### config.mk
export PLATFORM = asap7
export DESIGN_NAME = mem_port_arbiter
export DESIGN_NICKNAME = d
export VERILOG_FILES = /design/src/rtl/mem_arb_pkg.sv /design/src/rtl/rr_arbiter2.sv /design/src/rtl/mem_port_arbiter.sv
export SDC_FILE = /design/constraint.sdc
export NUM_CORES = 1
export LEC_CHECK = 0
export BUFFER_PORTS_ARGS = -buffer_cell BUFx2_ASAP7_75t_R
export CAP_MARGIN = 20
export CORE_UTILIZATION = 42
export CORNER = TC
export CTS_BUF_LIST = BUFx8_ASAP7_75t_R
export DETAILED_ROUTE_END_ITERATION = 8
export HOLD_SLACK_MARGIN = 10.0
export PLACE_DENSITY = 0.81
export REMOVE_ABC_BUFFERS = 1
export SLEW_MARGIN = 40
export SYNTH_ARGS = -nofsm -noshare
export SYNTH_HDL_FRONTEND = slang
export SYNTH_SLANG_ARGS = --single-unit
### constraint.sdc
# times in ps, capacitances in fF
create_clock -name clk -period 240 [get_ports clk]
set_input_delay 24 -clock clk [delete_from_list [all_inputs] [get_ports clk]]
set_output_delay 24 -clock clk [all_outputs]
set_load 0.5 [all_outputs]
### src/rtl/mem_arb_pkg.sv
// Shared types for the CPU / programming-controller memory port arbiter.
package mem_arb_pkg;
  typedef enum logic [1:0] {
    ST_IDLE = 2'd0,
    ST_CMD  = 2'd1,
    ST_RESP = 2'd2
  } arb_state_e;

  localparam logic OWNER_CPU = 1'b0;
  localparam logic OWNER_PRG = 1'b1;
endpackage

### src/rtl/rr_arbiter2.sv
// Two-input round-robin arbiter; index 0 = CPU, 1 = programming.
module rr_arbiter2
  import mem_arb_pkg::*;
(
  input  logic       clk,
  input  logic       rst,
  input  logic [1:0] req,
  input  logic [1:0] mask,
  input  logic       take,
  output logic [1:0] gnt
);
  logic       last;
  logic [1:0] elig;

  assign elig = req & mask;

  // Contested: favour whichever side did not win last time.
  always_comb begin
    gnt = elig;
    if (elig == 2'b11) gnt = (last == OWNER_PRG) ? 2'b01 : 2'b10;
  end

  always_ff @(posedge clk or posedge rst) begin
    if (rst)                last <= OWNER_PRG;
    else if (take && |gnt)  last <= gnt[1];
  end
endmodule

### src/rtl/mem_port_arbiter.sv
// Shares one synchronous single-port memory between a CPU and a programming
// controller; one transaction per IDLE -> CMD -> RESP pass.
module mem_port_arbiter
  import mem_arb_pkg::*;
#(
  parameter int MEM_ADDR_WIDTH = 10,
  parameter int MEM_DATA_WIDTH = 32
) (
  input  logic                      clk,
  input  logic                      rst,
  input  logic                      cpu_req_valid,
  input  logic                      cpu_req_we,
  input  logic [MEM_ADDR_WIDTH-1:0] cpu_req_addr,
  input  logic [MEM_DATA_WIDTH-1:0] cpu_req_wdata,
  output logic                      cpu_req_ready,
  output logic                      cpu_rsp_valid,
  output logic [MEM_DATA_WIDTH-1:0] cpu_rsp_rdata,
  input  logic                      prg_req_valid,
  input  logic                      prg_req_we,
  input  logic [MEM_ADDR_WIDTH-1:0] prg_req_addr,
  input  logic [MEM_DATA_WIDTH-1:0] prg_req_wdata,
  output logic                      prg_req_ready,
  output logic                      prg_rsp_valid,
  output logic [MEM_DATA_WIDTH-1:0] prg_rsp_rdata,
  input  logic                      prg_lock,
  output logic                      mem_en,
  output logic                      mem_we,
  output logic [MEM_ADDR_WIDTH-1:0] mem_addr,
  output logic [MEM_DATA_WIDTH-1:0] mem_wdata,
  input  logic [MEM_DATA_WIDTH-1:0] mem_rdata,
  output logic                      owner,
  output logic                      busy
);
  arb_state_e                state;
  logic                      r_we;
  logic [MEM_ADDR_WIDTH-1:0] r_addr;
  logic [MEM_DATA_WIDTH-1:0] r_wdata;
  logic [1:0]                gnt;
  logic                      take;
  logic                      in_resp;

  // Ready is gated by rst so every output reads 0 while reset is held.
  assign take = (state == ST_IDLE) && !rst;

  rr_arbiter2 u_rr (
    .clk  (clk),
    .rst  (rst),
    .req  ({prg_req_valid, cpu_req_valid}),
    .mask ({1'b1, ~prg_lock}),
    .take (take),
    .gnt  (gnt)
  );

  assign cpu_req_ready = take && gnt[0];
  assign prg_req_ready = take && gnt[1];

  always_ff @(posedge clk or posedge rst) begin
    if (rst) begin
      state   <= ST_IDLE;
      r_we    <= 1'b0;
      r_addr  <= '0;
      r_wdata <= '0;
      owner   <= OWNER_CPU;
    end else begin
      case (state)
        ST_IDLE: if (|gnt) begin
          r_we    <= gnt[1] ? prg_req_we    : cpu_req_we;
          r_addr  <= gnt[1] ? prg_req_addr  : cpu_req_addr;
          r_wdata <= gnt[1] ? prg_req_wdata : cpu_req_wdata;
          owner   <= gnt[1];
          state   <= ST_CMD;
        end
        ST_CMD:  state <= ST_RESP;
        default: state <= ST_IDLE;
      endcase
    end
  end

  assign busy      = (state != ST_IDLE);
  assign mem_en    = (state == ST_CMD);
  assign mem_we    = (state == ST_CMD) && r_we;
  assign mem_addr  = r_addr;
  assign mem_wdata = r_wdata;

  assign in_resp       = (state == ST_RESP);
  assign cpu_rsp_valid = in_resp && (owner == OWNER_CPU);
  assign prg_rsp_valid = in_resp && (owner == OWNER_PRG);
  assign cpu_rsp_rdata = (cpu_rsp_valid && !r_we) ? mem_rdata : '0;
  assign prg_rsp_rdata = (prg_rsp_valid && !r_we) ? mem_rdata : '0;
endmodule

# == After elaboration in Yosys (flattened, before gate mapping) ==
# Index checks and enable logic that the tools add are counted.
# Widths: inputs -> output; s select.
# totals
output_inout_bits,114
word_cells,37
inputBits,123
register_bits,47
# op_classes
mux,9
n_reduce_logical,15
bitwise_logic,3
n_eq_ne,4
# op_table
cell,count
$mux 32,3
$mux 10,1
$logic_and 1x1->1,9
$mux 2,3
$eq 2x2->1 const B,2
$pmux 2 s2,1
$and 2x2->2,1
$eq 2x1->1 const B,1
$logic_not 1->1,2
$logic_not 2->1,1
$ne 2x1->1 const B,1
$not 1->1,2
$reduce_and 2->1,1
$reduce_bool 2->1,1
$reduce_or 2->1,1
$mux 1,1

# == Logic depth before layout (Yosys ltp) ==
# Gate-level depths: netlist of run 1.
# depth
word_depth,7
mapped_depth,6
ltp_nobuf,4

# == Hierarchy ==
# A second synthesis of run 1 with hierarchy kept.
# unflattened
cells_unflattened,382
area_unflattened_um2,45.912
# by_module_without_submodules
mod,area_each_um2,cells_each,instances,seq_area_each_um2
mem_port_arbiter,44.600,371,1,17.438
rr_arbiter2,1.312,11,1,0.379

# == Least setup slack after synthesis of run 1 ==
# OpenSTA, ideal clock, no wires.
# synth_path
path_kind,input to register
from,input port rst
to,register u_rr.last
n_path_buf,0
setup_time_ps,28.6
arrival_time_ps,243.8
slack_ps,-32.4
path_stages,4
required_ps,211.4
path_cell_list,INVx1 AND2x2 INVx1 OAI21x1
# synth_via
elab_chain_len,3
# synth_rtl
item,line,source
from (decl),mem_port_arbiter.sv:10,"input logic rst,"
$logic_not 1->1 (no line),-,
$logic_and 1x1->1,mem_port_arbiter.sv:43,assign take = (state == ST_IDLE) && !rst;
$logic_and 1x1->1,rr_arbiter2.sv:25,else if (take && |gnt) last <= gnt[1];
to (signal assigned),rr_arbiter2.sv:25,
to (decl),rr_arbiter2.sv:12,logic last;
# Every way passes these cells.
# A chain may end at the register's enable or synchronous reset.

# == Worst setup path after layout of run 1 ==
# layout_path
from,register state[0]
to,output port cpu_rsp_rdata[11]
# layout_via
elab_chain_len,4
# layout_rtl
item,line,source
from (decl),mem_port_arbiter.sv:34,arb_state_e state;
from (signal assigned),mem_port_arbiter.sv:59,state <= ST_IDLE;
from (signal assigned),mem_port_arbiter.sv:71,state <= ST_CMD;
from (signal assigned),mem_port_arbiter.sv:73,ST_CMD: state <= ST_RESP;
$eq 2x2->1,mem_port_arbiter.sv:85,assign in_resp = (state == ST_RESP);
$logic_and 1x1->1,mem_port_arbiter.sv:86,assign cpu_rsp_valid = in_resp && (owner == OWNER_CPU);
$logic_and 1x1->1,mem_port_arbiter.sv:88,assign cpu_rsp_rdata = (cpu_rsp_valid && !r_we) ? mem_rdata : '0;
$mux 32,mem_port_arbiter.sv:88,
to (decl),mem_port_arbiter.sv:17,"output logic [MEM_DATA_WIDTH-1:0] cpu_rsp_rdata,"
# Every way passes these cells.

==> metrics.cfg, run 1 <==
[global_routing]
grt-ovfl-total=0
first_global_vias=4819
grtUsagem3_pct=21.84
track_usage_pct=11.07
grt_max_degree=51
m4_usage_pct=6.519
busiest_layer=M2
grtUsagem2_pct=22.96
grt_pass1_wl_um=2362

[logic_synthesis]
yosys.cell_types.count=21
yosys_most_used_dff=DFFASRHQNx1
yosys-top-cells-area=DFFASRHQNx1, AOI22x1, AND3x1
synth_warnings=1
syn_area_um2=48.10
synth_top_area_share_pct=37.04
syn_avg_cell_area_um2=0.1233
synth_top_area_cell=DFFASRHQNx1
ys_seq_elements=47
netlist_instances=390
ys_seq_area_share_pct=37.04
synth_most_common_cell=INVx1
synthTopCellsByCount=INVx1, AND3x1, DFFASRHQNx1, NAND2x1
async_reset_ff_share_pct=100.0

[sta]
fin_crit_ps=265.3
fin_ws_ps=-25.29
finalSetupViolations=111
finalHoldViolations=0
worstMarginPinSlew_ps=149.3
rsz0062_at_grt=yes
period_share_pct=110.5
whs_ps=14.24
clock_skew_ps=2.510
fmax_mhz=3769
slew-limit-headroom_pct=53.35
drv_slew=0

[die]
start_util_pct=42.94
io_pins=237
placementRows=39
coreArea_um2=112.0
die_h_um=12.70
die_x_um=12.70
die_area_um2=161.3

[clock_tree]
clockBufferDepth=2
clkTransAtPathRegs_ps=19
cts-root-buf=BUFx8
tritoncts=built
clk_latency_ps=49
htreeDepth=2
cts.sinks=47
cts-buffers-inserted=5

[final_layout]
utilization_pct=69.54
drive_above_1_share_pct=53.01
area_growth_syn_to_layout_pct=61.96
antenna-diode-count=0
final_nets=852

[status]
status=complete, but fails checks
violations=setup timing

[critical_path]
criticalPathCategory=flip-flop to output port
worstSetupStartpointType=flip-flop
arrival_ps=241
reg2reg_depth=5
cp_max_fo=5
cp_data_required_time_ps=216
endpoint_kind=output port

[min_path]
hold_path.class=input pin to flip-flop
min_path_cells=4

[route]
drc=0
drtIter0Drc=121
routed_wirelength_um=1561
wl_per_cell_um=1.932
m2_length_um=503
m4_length_um=270
m3_length_um=725
ant_nets=0
vias=5081
viasPerCell=6.288
firstDrtPassIters=3

[power_and_ir_drop]
irDropWorstVdd_v=0.01025
leakagePower_nw=68.67
p_per_area_mw_per_mm2=21830

[job]
drv.max_cap_violation_count=0

[place]
post-dp-hpwl_um=1072
gp_congestion=0.5494
portBuffers=236

==> flip-flops by register name (all words and copies together) (netlist names) <==
name / flops
mem_wdata: 32
u_rr.last: 1
owner: 1
r_we: 1
state: 2
mem_addr: 10
==> per-layer routing <==
metal / up-vias / share of wire [%]
M2: 2584 / 32
M6: 0 / 0
M5: 0 / 4.0
M4: 83 / 17
M1: 1915 / -
M7: - / 0
M3: 499 / 46
==> cell families after synthesis <==
kind of cell,Yosys count,synth area share (%)
AO/OA/AOI/OAI,91,24.80
buffers and inverters,132,16.28
AND/OR/NAND/NOR,119,21.79
other,1,0.09094
flip-flops,47,37.04
==> area by class of cell <==
class | instances | area [µm²]
Inverter | 96 | 4.301
Tie cell | 47 | 2.056
Timing Repair Buffer | 322 | 27.51
Fill cell | 540 | 34.12
Clock buffer | 6 | 1.050
Multi-Input combinational cell | 210 | 22.76
Tap cell | 78 | 2.274
Clock inverter | 2 | 0.1312
Sequential cell | 47 | 17.82
==> critical path, stage by stage, from the launching register on <==
cell         delay [ps]
DFFASRHQNx1          60
BUFx3                24
AND3x4               37
BUFx6f               23
AND3x1               27
BUFx3                19
==> report_power, final <==
part | internal [mW] | switching (mW)
registers | 0.417 | 0.0966
clock network | 0.0878 | 0.0772
logic | 0.563 | 0.459
total | 1.07 | 0.633
==> path summary, 6_finish.rpt <==
check	slack [ps]	endpoint	from
max reg2reg	-11	mem_wdata[15]$_DFFE_PP0P_	u_rr.last$_DFFE_PP1P_
max in group asynchronous	161	u_rr.last$_DFFE_PP1P_	rst
min in group asynchronous	20	mem_wdata[10]$_DFFE_PP0P_	rst
min reg2reg	57	mem_wdata[29]$_DFFE_PP0P_	mem_wdata[29]$_DFFE_PP0P_
max	-25	cpu_rsp_rdata[11]	state[0]$_DFFE_PP0P_
min	14	mem_addr[3]$_DFFE_PP0P_	cpu_req_addr[3]
==> metrics by stage <==
| stage | setup slack (ps) | cells | cell area, µm² | setup TNS (ps) | power (mW) |
|---|---|---|---|---|---|
| 6_report | -25.29 | 808 | 77.90 | -1651 | 1.701 |
| 3_5_place_dp | 8.960 | 731 | 68.07 | 0 | 1.317 |
| 5_1_grt | -32.50 | 808 | 77.90 | -2440 | 1.766 |
| 4_1_cts | -23.99 | 799 | 76.17 | -1416 | 1.617 |
| 2_1_floorplan | -90.57 | 400 | 46.51 | -7755 | 1.000 |
| 3_3_place_gp | 11.29 | 731 | 68.07 | 0 | 1.303 |
==> cells in the final DEF (no fill, tap or decap) <==
master / synthesis / final
AND2x2: 4 / 2
AND2x4: 0 / 2
AND3x1: 68 / 66
AND3x4: 0 / 2
AND4x1: 1 / 1
AO21x1: 2 / 2
AO31x2: 1 / 1
AOI21x1: 1 / 1
AOI22x1: 43 / 43
BUFx10: 0 / 1
BUFx12f: 4 / 8
BUFx2: 25 / 216
BUFx3: 4 / 78
BUFx4: 0 / 3
BUFx6f: 1 / 16
BUFx8: 0 / 6
DFFASRHQNx1: 47 / 47
INVx1: 94 / 90
INVx2: 2 / 6
INVx3: 0 / 2
NAND2x1: 44 / 44
NAND2x2: 1 / 1
NOR2x1: 1 / 1
OA211x2: 43 / 43
OAI21x1: 1 / 1
TIEHIx1: 1 / 47
==> timing repair <==
| action | in CTS | in global routing |
|---|---|---|
| pin swaps | 41 | 13 |
| setup endpoints to repair | 69 | 113 |
| setup buffers | 8 | 3 |
| hold buffers | 43 | 0 |
| gates cloned | 9 | 6 |
| endpoints found under the hold margin | 43 | 0 |
| resized for setup | 98 | 25 |
Power figures use the tool's default switching activity.
==> run 2: changes to the inputs <==
- CORE_UTILIZATION: 42 -> 50
- PLACE_DENSITY: 0.81 -> 0.89
- clock period: 240 -> 330 ps (I/O delays scaled with it)
==> run 2 against run 1 <==
Net effect:
- the flow now finishes without violations
- die area shrank 14%
- register-to-register slack gained 76 ps
- cell area shrank 8.8%
- non-clock buffer count shrank 36
- utilization grew 5.2 points
- clock-buffer cell count shrank 1
- clock power shrank 30%
- global-route usage grew 0.54 points
- combinational power shrank 44%
- clock skew shrank 0.062 ps
==> metrics.cfg, run 2 (synthesis results as in run 1) <==
[sta]
fin_ws_ps=12.78  ; +38.07 ps
fin_crit_ps=317.2
clock_skew_ps=2.448  ; -0.06204 ps
fmax_mhz=3152
worstMarginPinSlew_ps=140.1  ; -9.150 ps
drv_slew=0  ; unchanged
finalHoldViolations=0  ; unchanged
whs_ps=10.55  ; -3.694 ps
finalSetupViolations=0  ; -100%
slew-limit-headroom_pct=56.21  ; +2.9 points
finalSetupTns_ps=0  ; +1651 ps
rsz0062_at_grt=no
period_share_pct=96.13

[power_and_ir_drop]
leakagePower_nw=54.66  ; -20%
irDropWorstVdd_v=0.006221  ; -39%
p_per_area_mw_per_mm2=14880  ; -32%
power_mw=1.057  ; -38%

[critical_path]
cp_max_fo=36  ; +31
arrival_ps=284  ; +43 ps
cp_data_required_time_ps=297  ; +81 ps
cp_common_cell=AND2x2
worstSetupStartpointType=flip-flop
critPathSlowestCell=DFFASRHQNx1
criticalPathCategory=flip-flop to output port
cp_num_buf_inv=1  ; -2
cp_cell_sequence=AND2x2, AND2x2, AND4x1, BUFx2
critPathTopFamily=simple AND/OR/NAND/NOR gates
cpPeakStageDelay_ps=70  ; +9 ps
endpoint_kind=output port

[job]
drv.max_cap_violation_count=0  ; unchanged

[global_routing]
grtUsagem3_pct=22.21  ; +0.37 points
grtUsagem2_pct=23.94  ; +0.98 points
first_global_vias=4657  ; -3.4%
track_usage_pct=11.61  ; +0.54 points
grt_pass1_wl_um=2114  ; -10%
m4_usage_pct=6.659  ; +0.14 points
grt_max_degree=48  ; -5.9%
busiest_layer=M2
grt-ovfl-total=0  ; unchanged

[min_path]
hold_path.class=input pin to flip-flop

[final_layout]
final_common_cell=BUFx2
fin_cells=766  ; -5.2%
largest_reg_flops=32  ; unchanged
final_cell_mix=BUFx2, INVx1, AND3x1, DFFASRHQNx1, TIEHIx1
area_growth_syn_to_layout_pct=47.65
antenna-diode-count=0  ; unchanged
final_nets=816  ; -4.2%
drive_above_1_share_pct=49.86  ; -3.2 points

[place]
portBuffers=236  ; unchanged
placed_cells=722  ; -1.2%
post-place-ws_ps=71.62  ; +62.66 ps
gp_congestion=0.5881  ; +7.0%
post-dp-hpwl_um=1086  ; +1.3%

[clock_tree]
clockBufferDepth=2  ; unchanged
clk_latency_ps=49  ; about the same
cts-root-buf=BUFx8
tritoncts=built
clkTransAtPathRegs_ps=18  ; about the same
cts-buffers-inserted=5  ; unchanged
cts_setup_buffers=0  ; -8
postCtsHoldBufs=36  ; -16%
cts.sinks=47  ; unchanged
post_cts_resize_count=0  ; -100%
htreeDepth=2  ; unchanged

[die]
start_util_pct=50.63  ; +7.7 points
placementRows=36  ; -7.7%
die_area_um2=139.4  ; -14%
die_x_um=11.81  ; -7.0%
die_h_um=11.81  ; -7.0%
coreArea_um2=95.00  ; -15%
io_pins=237  ; unchanged

[route]
drc=0  ; unchanged
routed_wirelength_um=1372  ; -12%
ant_nets=0  ; unchanged
drtIter0Drc=137  ; +13%
wl_per_cell_um=1.791  ; -7.3%
firstDrtPassIters=4  ; +1
viasPerCell=6.185  ; -1.6%
vias=4738  ; -6.8%

[status]
status=finished, final reports clean

-- run 2: cell types whose count changed in the layout (fill, tap and decap cells not counted), moves of 3 or more --
cell,delta
BUFx12f,-8
BUFx2,+56
BUFx3,-68
BUFx4,-3
BUFx6f,-12
INVx1,+3
-- run 2: worst register-to-register path: stages, from the launching register on --
cell and delay, ps:
DFFASRHQNx1 70, AND2x2 67, NAND2x2 20, BUFx6f 36
AOI22x1 52
-- run 2: stage by stage --
step | utilization, % | area [µm²]
6_report | 74.75 | 71.02
3_5_place_dp | 70.83 | 67.29
2_1_floorplan | - | 46.51
5_1_grt | 74.75 | 71.02
3_3_place_gp | 70.83 | 67.29
4_1_cts | 74.75 | 71.02
-- run 2: report_power, final --
| part | switching [mW] | total, mW | internal (mW) | leakage, nW |
|---|---|---|---|---|
| clock | 0.0592 | 0.115 | 0.0555 | 1.45 |
| sequential | 0.0715 | 0.375 | 0.303 | 8.71 |
| combinational | 0.289 | 0.567 | 0.279 | 44.5 |
| total | 0.419 | 1.06 | 0.637 | 54.7 |
-- run 2: final cells by class --
class                      instances  area, µm²
clock buffer                       5     0.8748
clock inverter                     3     0.2333
fill                             477      23.98
inverter                          96      4.243
multi-input combinational        210      22.41
sequential                        47      17.82
tap                               72      2.100
tie                               47      2.056
timing repair buffer             286      21.29
-- run 2: worst paths after layout --
check                                         start                   endpoint  slack, ps  depth (start not counted)
max reg2reg                    state[1]$_DFFE_PP0P_  mem_wdata[23]$_DFFE_PP0P_         65                          4
max                            state[1]$_DFFE_PP0P_              cpu_req_ready         13                          4
min in group asynchronous                       rst    mem_addr[9]$_DFFE_PP0P_         33                          3
min                               cpu_req_wdata[16]  mem_wdata[16]$_DFFE_PP0P_         11                          3
min reg2reg                mem_wdata[0]$_DFFE_PP0P_   mem_wdata[0]$_DFFE_PP0P_         57                          1
max in group asynchronous                       rst      u_rr.last$_DFFE_PP1P_        235                          3
-- run 2: per-layer routing --
layer  up-vias  wire length [µm]
M2        2388               437
M7           -                 0
M1        1843                 -
M6           0                 0
M4          95               245
M5           2                90
M3         410               598
